===== src/rtl/uart_rx.sv =====
// UART receiver: 2-flop line synchroniser, start-bit validation, mid-bit sampling driven by
// the OVERSAMPLE x baud tick, and registered data_valid / frame_err pulses.
module uart_rx #(
  parameter int DATA_BITS  = 8,
  parameter int OVERSAMPLE = 16
) (
  input  logic                 clk,
  input  logic                 rst_a,
  input  logic                 tick,
  input  logic                 rx,
  output logic [DATA_BITS-1:0] data_out,
  output logic                 data_valid,
  output logic                 frame_err,
  output logic                 busy
);

  localparam int TW = $clog2(OVERSAMPLE);
  localparam int BW = $clog2(DATA_BITS + 1);
  localparam logic [TW-1:0] T_MID  = TW'(OVERSAMPLE / 2 - 1);
  localparam logic [TW-1:0] T_END  = TW'(OVERSAMPLE - 1);
  localparam logic [BW-1:0] B_LAST = BW'(DATA_BITS - 1);

  typedef enum logic [2:0] {
    S_IDLE  = 3'd0,
    S_START = 3'd1,
    S_DATA  = 3'd2,
    S_STOP  = 3'd3,
    S_BREAK = 3'd4
  } state_t;

  state_t                 state, state_nxt;
  logic                   rx_meta, rx_s;
  logic [TW-1:0]          tcnt, tcnt_nxt;
  logic [BW-1:0]          bcnt, bcnt_nxt;
  logic [DATA_BITS-1:0]   shreg, shreg_nxt;
  logic                   busy_nxt;
  logic                   done_ok, done_ok_nxt;
  logic                   done_err, done_err_nxt;

  // Two-flop synchroniser for the asynchronous serial line, idles high.
  always_ff @(posedge clk or posedge rst_a) begin
    if (rst_a) begin
      rx_meta <= 1'b1;
      rx_s    <= 1'b1;
    end else begin
      rx_meta <= rx;
      rx_s    <= rx_meta;
    end
  end

  // Frame state, counters, shift register and busy flag.
  always_ff @(posedge clk or posedge rst_a) begin
    if (rst_a) begin
      state    <= S_IDLE;
      tcnt     <= '0;
      bcnt     <= '0;
      shreg    <= '0;
      busy     <= 1'b0;
      done_ok  <= 1'b0;
      done_err <= 1'b0;
    end else begin
      state    <= state_nxt;
      tcnt     <= tcnt_nxt;
      bcnt     <= bcnt_nxt;
      shreg    <= shreg_nxt;
      busy     <= busy_nxt;
      done_ok  <= done_ok_nxt;
      done_err <= done_err_nxt;
    end
  end

  // Next-state logic; nothing moves except on a tick.
  always_comb begin
    state_nxt    = state;
    tcnt_nxt     = tcnt;
    bcnt_nxt     = bcnt;
    shreg_nxt    = shreg;
    busy_nxt     = busy;
    done_ok_nxt  = 1'b0;
    done_err_nxt = 1'b0;
    if (tick) begin
      case (state)
        S_IDLE: begin
          if (!rx_s) begin
            state_nxt = S_START;
            tcnt_nxt  = '0;
            busy_nxt  = 1'b1;
          end else begin
            state_nxt = S_IDLE;
          end
        end
        S_START: begin
          if (tcnt == T_MID) begin
            tcnt_nxt = '0;
            if (!rx_s) begin
              state_nxt = S_DATA;
              bcnt_nxt  = '0;
            end else begin
              state_nxt = S_IDLE;
              busy_nxt  = 1'b0;
            end
          end else begin
            tcnt_nxt = tcnt + TW'(1'b1);
          end
        end
        S_DATA: begin
          if (tcnt == T_END) begin
            // LSB arrives first, so each new bit enters at the top and walks down.
            shreg_nxt = {rx_s, shreg[DATA_BITS-1:1]};
            tcnt_nxt  = '0;
            bcnt_nxt  = bcnt + BW'(1'b1);
            if (bcnt == B_LAST) begin
              state_nxt = S_STOP;
            end else begin
              state_nxt = S_DATA;
            end
          end else begin
            tcnt_nxt = tcnt + TW'(1'b1);
          end
        end
        S_STOP: begin
          if (tcnt == T_END) begin
            tcnt_nxt = '0;
            if (rx_s) begin
              state_nxt   = S_IDLE;
              busy_nxt    = 1'b0;
              done_ok_nxt = 1'b1;
            end else begin
              state_nxt    = S_BREAK;
              done_err_nxt = 1'b1;
            end
          end else begin
            tcnt_nxt = tcnt + TW'(1'b1);
          end
        end
        S_BREAK: begin
          if (rx_s) begin
            state_nxt = S_IDLE;
            busy_nxt  = 1'b0;
          end else begin
            state_nxt = S_BREAK;
          end
        end
        default: begin
          state_nxt = S_IDLE;
          tcnt_nxt  = '0;
          bcnt_nxt  = '0;
          busy_nxt  = 1'b0;
        end
      endcase
    end else begin
      state_nxt = state;
    end
  end

  // Registered result pulses, one clk after the stop-bit sample; data_out holds between frames.
  always_ff @(posedge clk or posedge rst_a) begin
    if (rst_a) begin
      data_out   <= '0;
      data_valid <= 1'b0;
      frame_err  <= 1'b0;
    end else begin
      data_valid <= done_ok;
      frame_err  <= done_err;
      if (done_ok || done_err) begin
        data_out <= shreg;
      end else begin
        data_out <= data_out;
      end
    end
  end

endmodule


===== config.mk =====
export PLATFORM = ihp-sg13g2
export DESIGN_NAME = uart_rx
export DESIGN_NICKNAME = d
export VERILOG_FILES = /design/src/rtl/uart_rx.sv
export SDC_FILE = /design/constraint.sdc
export NUM_CORES = 1
export LEC_CHECK = 0
export BUFFER_PORTS_ARGS = -buffer_cell sg13g2_buf_2
export CAP_MARGIN = 20
export CORE_AREA = 25 25 111 114
export CTS_BUF_LIST = sg13g2_buf_4 sg13g2_buf_8 sg13g2_buf_16
export DETAILED_ROUTE_END_ITERATION = 6
export DIE_AREA = 0 0 136 139
export GPL_TIMING_DRIVEN = 0
export PLACE_DENSITY = 0.61
export SLEW_MARGIN = 25
export SYNTH_ARGS = -nofsm -noshare
export SYNTH_HDL_FRONTEND = slang
export SYNTH_SLANG_ARGS = --single-unit

===== constraint.sdc =====
create_clock -name clk -period 1.2 [get_ports clk]
set_input_delay 0.06 -clock clk [delete_from_list [all_inputs] [get_ports clk]]
set_output_delay 0.06 -clock clk [all_outputs]
set_load 0.02 [all_outputs]

===== ihp-sg13g2_excerpts/config.mk =====
# Some lines of ihp-sg13g2/config.mk
# A value set with ?= is a default, which the design's own settings replace.
export DONT_USE_CELLS += \
sg13g2_lgcp_1 \
sg13g2_sighold \
sg13g2_slgcp_1 \
sg13g2_dfrbp_2
export IO_PLACER_V ?= Metal2
export IO_PLACER_H ?= Metal3
export MIN_ROUTING_LAYER    ?= Metal2
export MAX_ROUTING_LAYER    ?= Metal5

===== ihp-sg13g2_excerpts/tech.lef =====
# Some lines of ihp-sg13g2/lef/sg13g2_tech.lef
LAYER Metal1
  TYPE ROUTING ;
  DIRECTION HORIZONTAL ;
  PITCH 0.42 ;
  WIDTH 0.16 ;
END Metal1
LAYER Metal2
  TYPE ROUTING ;
  DIRECTION VERTICAL ;
  PITCH 0.48 ;
  WIDTH 0.20 ;
END Metal2
LAYER Metal3
  TYPE ROUTING ;
  DIRECTION HORIZONTAL ;
  PITCH 0.42 ;
  WIDTH 0.20 ;
END Metal3
LAYER Metal4
  TYPE ROUTING ;
  DIRECTION VERTICAL ;
  PITCH 0.48 ;
  WIDTH 0.20 ;
END Metal4
LAYER Metal5
  TYPE ROUTING ;
  DIRECTION HORIZONTAL ;
  PITCH 0.42 ;
  WIDTH 0.20 ;
END Metal5
# Some lines of ihp-sg13g2/lef/sg13g2_stdcell.lef
SITE CoreSite
  CLASS CORE ;
  SIZE 0.48 BY 3.78 ;
END CoreSite

===== ihp-sg13g2_excerpts/setRC.tcl =====
# Some lines of ihp-sg13g2/setRC.tcl
# kohm/um and pF/um, for estimates until the routed wires are extracted.
set_layer_rc -layer Metal2 -resistance 2.53519E-03 -capacitance 1.69121E-04
set_layer_rc -layer Metal3 -resistance 1.54329E-03 -capacitance 1.82832E-04
set_layer_rc -layer Metal4 -resistance 6.31424E-04 -capacitance 1.66454E-04
set_layer_rc -layer Metal5 -resistance 6.84051E-04 -capacitance 8.57431E-05
set_wire_rc -signal -resistance 2.07259E-03 -capacitance 1.73072E-04
set_wire_rc -clock -resistance 2.48603E-03 -capacitance 1.44812E-04

===== ihp-sg13g2_excerpts/cells.lib =====
/* Excerpt of the cell library that the flow read, with its values unchanged. It holds, for a
   selection of cell families, the type with the most instances after synthesis (run 1). Some cells
   of the worst setup path after synthesis (run 1) are included. Delay tables are given for some
   arcs of that path. Of an arc's conditions, only those that set its delay on the path are kept.
   Other cells, attributes and tables are omitted. */
/* ihp-sg13g2/lib/sg13g2_stdcell_typ_1p20V_25C.lib */
library (sg13g2_stdcell_typ_1p20V_25C) {
  delay_model : table_lookup;
  capacitive_load_unit (1,pf);
  leakage_power_unit : "1pW";
  time_unit : "1ns";
  voltage_unit : "1V";
  input_threshold_pct_fall : 50;
  input_threshold_pct_rise : 50;
  nom_temperature : 25;
  nom_voltage : 1.2;
  output_threshold_pct_fall : 50;
  output_threshold_pct_rise : 50;
  slew_lower_threshold_pct_fall : 20;
  slew_lower_threshold_pct_rise : 20;
  slew_upper_threshold_pct_fall : 80;
  slew_upper_threshold_pct_rise : 80;
  operating_conditions (sg13g2_stdcell_typ_1p20V_25C) {
    process : 1;
    temperature : 25;
    voltage : 1.2;
  }
  lu_table_template (TIMING_DELAY_7x7ds1) {
    variable_1 : input_net_transition;
    variable_2 : total_output_net_capacitance;
  }
  cell (sg13g2_a221oi_1) {
    area : 14.5152;
    pin (Y) {
      direction : "output";
      function : "!((A1*A2)+(B1*B2)+C1)";
      timing () {
        related_pin : "A1";
        timing_sense : negative_unate;
        timing_type : combinational;
        when : "(A2 * B1 * !B2 * !C1)";
        cell_rise (TIMING_DELAY_7x7ds1) {
          index_1 ("0.0186, 0.0966, 0.174, 0.3294, 0.6408, 1.263, 2.5074");
          index_2 ("0.001, 0.0234, 0.039, 0.0648, 0.108, 0.18, 0.3");
          values ( \
            "0.10679, 0.30735, 0.444921, 0.671691, 1.05128, 1.68375, 2.7378", \
            "0.135137, 0.3378, 0.475713, 0.703604, 1.08316, 1.71695, 2.77014", \
            "0.154811, 0.360753, 0.498959, 0.72667, 1.1073, 1.73988, 2.79421", \
            "0.183059, 0.401952, 0.541986, 0.770378, 1.15091, 1.784, 2.83895", \
            "0.219355, 0.471195, 0.61993, 0.854234, 1.2376, 1.87153, 2.92674", \
            "0.256057, 0.574737, 0.74316, 0.998888, 1.39894, 2.04265, 3.09675", \
            "0.29415, 0.717137, 0.92849, 1.22462, 1.67253, 2.3567, 3.43885" \
          );
        }
      }
    }
    pin (A1) {
      direction : "input";
      capacitance : 0.00296655;
    }
    pin (A2) {
      direction : "input";
      capacitance : 0.00300247;
    }
    pin (B1) {
      direction : "input";
      capacitance : 0.00292453;
    }
    pin (B2) {
      direction : "input";
      capacitance : 0.00302059;
    }
    pin (C1) {
      direction : "input";
      capacitance : 0.0028559;
    }
  }
  cell (sg13g2_dfrbpq_1) {
    area : 48.9888;
    cell_leakage_power : 510.516;
    pin (Q) {
      direction : "output";
      function : "IQ";
      timing () {
        related_pin : "CLK";
        timing_sense : non_unate;
        timing_type : rising_edge;
        cell_rise (TIMING_DELAY_7x7ds1) {
          index_1 ("0.0186, 0.0966, 0.174, 0.3294, 0.6408, 1.263, 2.5074");
          index_2 ("0.001, 0.0234, 0.039, 0.0648, 0.108, 0.18, 0.3");
          values ( \
            "0.156312, 0.221556, 0.264872, 0.336742, 0.456284, 0.655461, 0.98727", \
            "0.193883, 0.259702, 0.303134, 0.374646, 0.494267, 0.693571, 1.02603", \
            "0.219552, 0.28525, 0.328671, 0.400172, 0.519756, 0.718981, 1.05283", \
            "0.258003, 0.323679, 0.367198, 0.438686, 0.558207, 0.75734, 1.0894", \
            "0.313349, 0.378983, 0.422406, 0.494019, 0.613563, 0.812697, 1.14462", \
            "0.389671, 0.455303, 0.498808, 0.570266, 0.689911, 0.889149, 1.22102", \
            "0.492522, 0.55849, 0.601935, 0.673454, 0.793027, 0.992345, 1.32417" \
          );
        }
      }
    }
    pin (CLK) {
      direction : "input";
      capacitance : 0.00276968;
    }
    pin (D) {
      direction : "input";
      capacitance : 0.00141962;
    }
    pin (RESET_B) {
      direction : "input";
      capacitance : 0.00508666;
    }
    ff (IQ,IQN) {
      clear : "RESET_B'";
      clocked_on : "CLK";
      next_state : "D";
    }
  }
  cell (sg13g2_mux2_1) {
    area : 18.144;
    cell_leakage_power : 246.339;
    pin (X) {
      direction : "output";
      function : "(!S*A0)+(S*A1)";
      timing () {
        related_pin : "S";
        timing_sense : negative_unate;
        timing_type : combinational;
        when : "(A0 * !A1)";
        cell_fall (TIMING_DELAY_7x7ds1) {
          index_1 ("0.0186, 0.0966, 0.174, 0.3294, 0.6408, 1.263, 2.5074");
          index_2 ("0.001, 0.0234, 0.039, 0.0648, 0.108, 0.18, 0.3");
          values ( \
            "0.138607, 0.204684, 0.240811, 0.299048, 0.395457, 0.555442, 0.821987", \
            "0.171992, 0.237997, 0.274246, 0.332492, 0.428918, 0.58914, 0.855724", \
            "0.193266, 0.259153, 0.295551, 0.353757, 0.450214, 0.610351, 0.876965", \
            "0.223782, 0.289763, 0.326061, 0.384371, 0.480781, 0.640974, 0.90745", \
            "0.268417, 0.334422, 0.370815, 0.429111, 0.525507, 0.685743, 0.952196", \
            "0.330238, 0.396961, 0.433315, 0.491585, 0.588106, 0.748273, 1.01484", \
            "0.412935, 0.481315, 0.517845, 0.576458, 0.672935, 0.833431, 1.0999" \
          );
        }
      }
    }
    pin (A0) {
      direction : "input";
      capacitance : 0.00278055;
    }
    pin (A1) {
      direction : "input";
      capacitance : 0.00288461;
    }
    pin (S) {
      direction : "input";
      capacitance : 0.00505031;
    }
  }
  cell (sg13g2_o21ai_1) {
    area : 9.072;
    cell_leakage_power : 126.64;
    pin (Y) {
      direction : "output";
      function : "!((A1+A2)*B1)";
    }
    pin (A1) {
      direction : "input";
      capacitance : 0.00337155;
    }
    pin (A2) {
      direction : "input";
      capacitance : 0.0033406;
    }
    pin (B1) {
      direction : "input";
      capacitance : 0.00320963;
    }
  }
}

* Use of the excerpt's cells after synthesis (run 1)
** Instances and area
- dfrbpq_1 :: count 34, total area 1665.6 um^2
- mux2_1 :: count 17, total area 308.4 um^2
- o21ai_1 :: count 17, total area 154.2 um^2
- a221oi_1 :: count 1, total area 14.5 um^2
- types not in the excerpt (20) :: count 79, total area 714.8 um^2
- total :: count 148, total area 2857.6 um^2

* Cell delays on the worst setup path before layout (run 1)
Ideal clock, no wire load.
** Launch
- Path kind :: register to register
- Launch clock arrival :: 0.0000 ns
** Arc by arc
- dfrbpq_1 :: arc CLK->Q, edges rise->rise, input slew 0.0000 ns, fanout 7, load capacitance 0.0228 pF, cell delay 0.2108 ns
- nand4_1 :: arc D->Y, edges rise->fall, input slew 0.1010 ns, fanout 6, load capacitance 0.0207 pF, cell delay 0.2691 ns
- a221oi_1 :: arc A1->Y, edges fall->rise, input slew 0.2573 ns, fanout 4, load capacitance 0.0152 pF, cell delay 0.3052 ns
- mux2_1 :: arc S->X, edges rise->fall, input slew 0.2569 ns, fanout 1, load capacitance 0.0014 pF, cell delay 0.2108 ns
** At the end point
- Data arrival time :: 0.9959 ns
- Required time :: 1.0780 ns
- Setup slack :: 0.0821 ns

==> flow_summary.yaml, run 1 <==
worst_setup_path:
  arrival_ns: 1.23
  endpoint_kind: "flop"
  startpoint_type: "flop"
  crit_type: "flop to flop"
  cp_data_required_time_ns: 1.31
  crit_path_max_fanout: 8
  r2r_slack_ns: 0.08
sta:
  grt_setup_unrepaired: "no"
  finalWorstSetupSlack_ns: 0.0790
  finalHoldViolations: 0
  post-route-min-period_ns: 1.12
  fin_skew_ns: 0.00667
  setup_viol_count_final: 0
  drv_fanout: 0
  max_slew_margin_pct: 81.9
  tightest_slew_ns: 0.453
  maxSlewViolCount: 0
  max_clock_freq_mhz: 892
  finalCritPeriodShare_pct: 93.4
global_routing:
  grt_pass1_vias: 1248
  grt_max_degree: 9
  grt_pass1_wl_mm: 7.55
  antenna_found_initial: 0
  grtUsageTotal_pct: 3.67
  overflow: 0
hold_path:
  hold_class: "primary input to asynchronous set/reset pin"
floorplan:
  dieWidth_um: 136
  coreArea_um2: 7430
  fp.dieArea_um2: 18900
  io_pins: 15
  nWellTaps: 0
  start_util_pct: 38.5
  rows: 23
  die_h_um: 139
synth:
  synth_top_area_share_pct: 58.3
  ys.flop_type: "dfrbpq_1"
  synth_area_per_cell_um2: 19.3
  synth_area_leaders: "dfrbpq_1 58%, mux2_1 11%, o21ai_1 5.4%"
  ys_warn_count: 1
  synthCells: 148
  seq_area_frac_synth_pct: 58.3
  synth_cell_type_count: 24
  synth_nets: 152
  synth-seq-cells: 34
  yosys.area.top_type: "dfrbpq_1"
  synth_area_um2: 2860
clock_tree:
  cts-root-buf: "buf_4"
  clock-sinks: 34
  clk_latency_ns: 0.23
  cts_buffer_depth: 2
  cts_tree: "built"
  htree_num_levels: 3
  clk_pin_slew_worst_paths_ns: 0.04
  cts-buffers-inserted: 9
job:
  max_cap_violations: 0
placement:
  placed_cell_area_um2: 3060
  dp_hpwl_mm: 3.41
  routabilityCongestion: 0.456
  dp_slack_ns: -0.319
  numPortBuffers: 13
route:
  viasPerCell: 6.05
  dr_total_vias: 1235
  routed_wl_mm: 4.83
  wl_metal2_mm: 2.69
  final_antenna_net_count: 0
  dr.pass1.iters: 4
  wl_metal4_um: 115
  drc: 0
  drt_iter0_drc: 110
  wl_metal3_mm: 2.02
  wl_per_cell_um: 23.7
pwr:
  pwr_density_cell_nw_per_um2: 912
  irDropWorstVdd_mv: 4.06
  power_leakage_nw: 270
cells_and_area:
  syn2layout_area_growth_pct: 18.7
  fin_nets: 204
  antennaDiodeCount: 0
  layout-drive-gt1-share_pct: 16.7
  final_cell_area_um2: 3390
status:
  status: "completed"
## cells in the mapped netlist (2+ instances only)
master and count:
dfrbpq_1 34, nand2b_1 2, and3_1 2, o21ai_1 17, nand4_1 4, buf_1 5
nor3_1 4, inv_1 11, nand3_1 5, a21o_1 5, nor4_1 3, and2_1 4
a21oi_1 6, mux2_1 17, nor2b_1 5, nor2_1 8, or2_1 2, nand2_1 6
a22oi_1 3
## area by class of cell
class	count	area, um^2
Fill cell	441	4040
Sequential cell	34	1670
Multi-Input combinational cell	97	1080
Timing Repair Buffer	41	365
Clock buffer	9	131
Inverter	11	59.9
Buffer	6	50.8
Clock inverter	6	32.7
## metrics by stage
step | util [%] | cells | TNS (ns) | hold WS [ns] | total power, W
floorplan | - | 148 | 0 | 0.111 | 0.00230
global placement | 40.1 | 161 | -0.917 | 0.170 | 0.00241
detailed placement | 41.2 | 173 | -2.75 | 0.169 | 0.00244
CTS | 44.3 | 193 | 0 | 0.0940 | 0.00304
global route | 45.7 | 204 | 0 | 0.0866 | 0.00326
finish | 45.7 | 204 | 0 | 0.0962 | 0.00310
## final timing paths
path | start | end | cells after the start
max | tcnt[3] | shreg[5] | 6
min | rst_a | tcnt[2] | 2
max reg2reg | tcnt[3] | shreg[5] | 6
min reg2reg | rx_meta | rx_s | 0
max in group asynchronous | rst_a | data_out[2] | 4
min in group clk | tick | state[2] | 3
## state kept, by name, indices dropped and copies added (netlist names)
name        cells
shreg           8
rx_s            1
done_err        1
rx_meta         1
tcnt            4
data_out        8
done_ok         1
frame_err       1
data_valid      1
busy            1
state           3
bcnt            4
## where the power goes
| part | total [W] | switching (W) | internal [W] |
|---|---|---|---|
| sequential | 0.00185 | 0.0000937 | 0.00176 |
| clock | 0.000576 | 0.000287 | 0.000289 |
| combinational | 0.000666 | 0.000366 | 0.000300 |
## what timing repair did
action,in CTS,in global routing
setup buffers,3,11
pin swaps,2,4
endpoints found under the hold margin,2,0
endpoints found under the setup margin,15,18
hold buffers,2,0
resized for setup,4,6
## cell usage in the layout (no fill, tap or decap)
master         instances
nor4_2                 1
nand3_1                5
a21oi_1                6
buf_1                 25
o21ai_1               17
dfrbpq_1              30
a22oi_1                3
and4_1                 1
buf_4                 10
a21o_1                 5
nor3_1                 4
or2_1                  2
dlygate4sd3_1          2
mux2_1                17
buf_2                 18
nor2b_1                5
dfrbpq_2               4
nand2b_1               2
a221oi_1               1
nor4_1                 3
and2_1                 4
buf_8                  1
nand4_1                4
nand2_1                6
nor2_1                 8
inv_1                 17
and3_1                 2
xnor2_1                1
## cell families (layout without fill, tap and decap cells)
group | count (synthesis) | in the layout | share of synthesized area (%)
AO/OA/AOI/OAI | 32 | 32 | 11.2
XOR/XNOR | 1 | 1 | 0.508
buffers and inverters | 17 | 73 | 3.87
flip-flops | 34 | 34 | 58.3
multiplexers | 17 | 17 | 10.8
AND/OR/NAND/NOR | 47 | 47 | 15.4
## metal layers
metal / vias to the layer above / GRT usage, % / part of all wire (%)
Metal5: - / 0 / 0
Metal4: 0 / 0 / 2.4
Metal3: 21 / 5.74 / 42
Metal2: 556 / 9.29 / 56
Metal1: 658 / - / -
## critical path, stage by stage (launching register included)
cell and delay (ns):
dfrbpq_2 0.21, nand4_1 0.14, buf_2 0.11, nor4_2 0.15
buf_4 0.14, buf_8 0.08, mux2_1 0.15
Note: power is estimated with default switching activity, not from simulation.
==> run 2: changes to the inputs <==
- CORE_AREA: 25 25 111 114 -> 24 24 110 113
- DIE_AREA: 0 0 136 139 -> 0 0 134 137
- SKIP_CTS_REPAIR_TIMING: not set -> 1
==> flow_summary.yaml, run 2 (synthesis gave the netlist of run 1 again) <==
clock_tree:
  clock-sinks: 34
  clk_latency_ns: 0.22
  cts-buffers-inserted: 9
  cts_tree: "built"
  cts_buffer_depth: 2
  clk_pin_slew_worst_paths_ns: 0.04
  htree_num_levels: 3
  cts-root-buf: "buf_4"
worst_setup_path:
  endpoint_kind: "flop"
  arrival_ns: 1.25
  path_buf_inv: 3
  path_cells: "nand4_1 -> buf_4 -> nor4_2 -> buf_4 -> buf_8 -> mux2_1"
  crit_type: "flop to flop"
  startpoint_type: "flop"
  worst_path_max_delay_cell: "dfrbpq_2"
  cpPeakStageDelay_ns: 0.21
  crit_path_max_fanout: 8
  critPathTopFamily: "buffers and inverters"
  cp_data_required_time_ns: 1.30
  cpMostUsedCell: "buf_4"
route:
  routed_wl_mm: 4.77
  final_antenna_net_count: 0
  wl_metal3_mm: 2.03
  dr.pass1.iters: 4
  drt_iter0_drc: 97
  wl_per_cell_um: 23.7
  wl_metal4_um: 73
  dr_total_vias: 1231
  wl_metal2_mm: 2.66
  drc: 0
  viasPerCell: 6.12
placement:
  numPortBuffers: 13
  placedCellCount: 172
  dp_hpwl_mm: 3.29
  placed_cell_area_um2: 3060
  routabilityCongestion: 0.494
global_routing:
  grtUsageTotal_pct: 3.64
  overflow: 0
  grt_max_degree: 9
  grt_pass1_wl_mm: 7.43
  grt_pass1_vias: 1226
  antenna_found_initial: 0
floorplan:
  coreArea_um2: 7150
  rows: 22
  die_h_um: 137
  io_pins: 15
  nWellTaps: 0
  start_util_pct: 40.0
  fp.dieArea_um2: 18400
  dieWidth_um: 134
status:
  status: "completed"
sta:
  drv_fanout: 0
  tightest_slew_ns: 0.457
  hold_slack_ns: 0.0826
  post-route-min-period_ns: 1.15
  fin_skew_ns: 0.00545
  setup-tns-final_ns: 0
  finalCritPeriodShare_pct: 95.9
  max_clock_freq_mhz: 869
  setup_viol_count_final: 0
  maxSlewViolCount: 0
  max_slew_margin_pct: 81.8
  finalHoldViolations: 0
cells_and_area:
  antennaDiodeCount: 0
  syn2layout_area_growth_pct: 18.4
  final_cell_area_um2: 3380
  fin_nets: 201
  layout-drive-gt1-share_pct: 17.4
  fin_cells: 201
  layout_commonest_cell: "dfrbpq_1"
  reg_top3: "data_out x8, shreg x8"
  final_cell_mix: "30 x dfrbpq_1, 21 x buf_1"
hold_path:
  hold_class: "primary input to asynchronous set/reset pin"
pwr:
  power_leakage_nw: 249
  pwr_density_cell_nw_per_um2: 916
  irDropWorstVdd_mv: 5.27
job:
  max_cap_violations: 0
-- run 2: worst paths after layout --
| kind | start | end | slack [ns] | cells after the start |
|---|---|---|---|---|
| max in group asynchronous | rst_a | frame_err | 0.43 | 5 |
| min in group clk | tick | state[2] | 0.16 | 3 |
| setup / recovery | tcnt[2] | shreg[4] | 0.05 | 6 |
| hold / removal | rst_a | tcnt[3] | 0.08 | 2 |
| setup reg to reg | tcnt[2] | shreg[4] | 0.05 | 6 |
| hold reg to reg | rx_meta | rx_s | 0.20 | 0 |
-- run 2: per-stage QoR --
step | utilization (%) | setup slack [ns] | total power, W
2_1_floorplan | - | 0.0821 | 0.00230
3_3_place_gp | 41.6 | -0.0885 | 0.00240
3_5_place_dp | 42.8 | -0.266 | 0.00244
4_1_cts | 45.0 | -0.282 | 0.00300
5_1_grt | 47.4 | -0.0234 | 0.00327
6_report | 47.4 | 0.0492 | 0.00310
-- run 2: cell type report --
type	instances	area, um^2
Inverter	11	59.9
Clock buffer	9	131
Fill cell	429	3760
Clock inverter	6	32.7
Timing Repair Buffer	38	356
Sequential cell	34	1670
Buffer	6	50.8
Multi-Input combinational cell	97	1080
-- run 2: where the power goes --
group / internal [W] / total (W) / switching, W
clock network: 0.000289 / 0.000563 / 0.000274
registers: 0.00176 / 0.00186 / 0.0000966
logic: 0.000310 / 0.000678 / 0.000368
-- run 2: per-layer routing --
layer,part of all wire (%),up-vias,track usage (%)
Metal2,56,561,9.32
Metal1,-,652,-
Metal4,1.5,0,0
Metal5,0,-,0
Metal3,43,18,5.59
-- run 2: worst reg2reg max path, stage delays in order, from the launching register on --
cell and delay (ns):
dfrbpq_2 0.21, nand4_1 0.14, buf_4 0.12, nor4_2 0.16
buf_4 0.15, buf_8 0.09, mux2_1 0.16
==> run 3: changes to the inputs <==
- PLACE_DENSITY: 0.61 -> 0.63
- clock period: 1.2 -> 0.95 ns (I/O delays scaled with it)
==> flow_summary.yaml, run 3 (synthesis gave the netlist of run 1 again) <==
status:
  status: "complete, but fails checks"
  violations: "negative setup slack"
route:
  drc: 0
  routed_wl_mm: 5.16
  viasPerCell: 6.32
  final_antenna_net_count: 0
  dr_total_vias: 1321
  wl_per_cell_um: 24.7
  dr.pass1.iters: 4
  drt_iter0_drc: 98
  wl_metal4_um: 335
  wl_metal2_mm: 2.75
  wl_metal3_mm: 2.08
sta:
  tightest_slew_ns: 0.249
  setup_viol_count_final: 17
  grt_setup_unrepaired: "yes"
  drv_fanout: 0
  finalWorstSetupSlack_ns: -0.158
  max_slew_margin_pct: 90.1
  maxSlewViolCount: 0
  fin_skew_ns: 0.00575
  post-route-min-period_ns: 1.11
  finalHoldViolations: 0
  max_clock_freq_mhz: 902
  finalCritPeriodShare_pct: 117
job:
  max_cap_violations: 0
clock_tree:
  cts-buffers-inserted: 9
  clock-sinks: 34
  htree_num_levels: 3
  clk_pin_slew_worst_paths_ns: 0.04
  clk_latency_ns: 0.22
  cts-root-buf: "buf_4"
  cts_tree: "built"
  cts_buffer_depth: 2
placement:
  dp_slack_ns: -0.488
  numPortBuffers: 13
  placed_cell_area_um2: 3070
  routabilityCongestion: 0.504
  placedCellCount: 173
  dp_hpwl_mm: 3.36
floorplan:
  coreArea_um2: 7150
  nWellTaps: 0
  die_h_um: 137
  io_pins: 15
  rows: 22
  dieWidth_um: 134
  fp.dieArea_um2: 18400
  start_util_pct: 40.0
global_routing:
  grt_max_degree: 9
  overflow: 0
  grtUsageTotal_pct: 3.65
  grt_pass1_wl_mm: 7.52
  antenna_found_initial: 0
  grt_pass1_vias: 1241
worst_setup_path:
  endpoint_kind: "flop"
  crit_type: "flop to flop"
  startpoint_type: "flop"
  cp_data_required_time_ns: 1.06
  arrival_ns: 1.22
  crit_path_max_fanout: 8
cells_and_area:
  fin_nets: 208
  reg_top3: "data_out x8, shreg x8"
  fin_cells: 209
  final_cell_area_um2: 3570
  syn2layout_area_growth_pct: 25.1
  final_cell_mix: "26 x dfrbpq_1, 24 x buf_1, 18 x inv_1"
  antennaDiodeCount: 0
  layout_commonest_cell: "dfrbpq_1"
  layout-drive-gt1-share_pct: 23.4
hold_path:
  hold_class: "primary input to flop"
pwr:
  power_leakage_nw: 246
  pwr_density_cell_nw_per_um2: 1150
  irDropWorstVdd_mv: 5.88
## run 3: cell types whose count changed in the layout (fill, tap and decap cells not counted), sizes merged
cell / delta
buf: +7
inv: +1
## run 3: critical path, stage by stage, from the launching register on
cell	delay, ns
dfrbpq_2	0.21
nand4_1	0.13
buf_4	0.11
nor4_2	0.16
buf_4	0.14
buf_8	0.08
mux2_1	0.15
## run 3: layer usage
| metal | up-vias | part of all wire (%) | track usage (%) |
|---|---|---|---|
| Metal1 | 666 | - | - |
| Metal2 | 581 | 53 | 9.00 |
| Metal3 | 74 | 40 | 5.90 |
| Metal4 | 0 | 6.5 | 0 |
| Metal5 | - | 0 | 0 |
## run 3: stage by stage
| step | util [%] | hold WS (ns) | setup TNS, ns | total power (W) |
|---|---|---|---|---|
| final | 50.0 | 0.174 | -1.90 | 0.00411 |
| after CTS | 45.3 | -0.0780 | -6.58 | 0.00384 |
| after global placement | 41.7 | 0.160 | -9.34 | 0.00305 |
| after floorplan | - | 0.0983 | -1.05 | 0.00292 |
| after detailed placement | 43.0 | 0.160 | -6.83 | 0.00311 |
| after global routing | 50.0 | 0.169 | -2.80 | 0.00431 |
## run 3: path summary, 6_finish.rpt
kind | end | slack (ns) | start | cells after the start
min reg2reg | rx_s | 0.20 | rx_meta | 0
max in group asynchronous | data_out[5] | 0.15 | rst_a | 6
max reg2reg | shreg[4] | -0.16 | tcnt[1] | 6
min | state[2] | 0.17 | tick | 3
min in group asynchronous | state[2] | 0.18 | rst_a | 3
max | shreg[4] | -0.16 | tcnt[1] | 6
## run 3: final cells by class
class                      instances  area [um^2]
multi-input combinational         97         1110
sequential                        34         1680
timing repair buffer              46          492
clock buffer                       9          131
inverter                          11         59.9
fill                             401         3570
buffer                             5         61.7
clock inverter                     7         38.1
## run 3: power breakdown
| part | switching (W) | internal (W) |
|---|---|---|
| clock network | 0.000365 | 0.000369 |
| logic | 0.000525 | 0.000494 |
| registers | 0.000124 | 0.00223 |
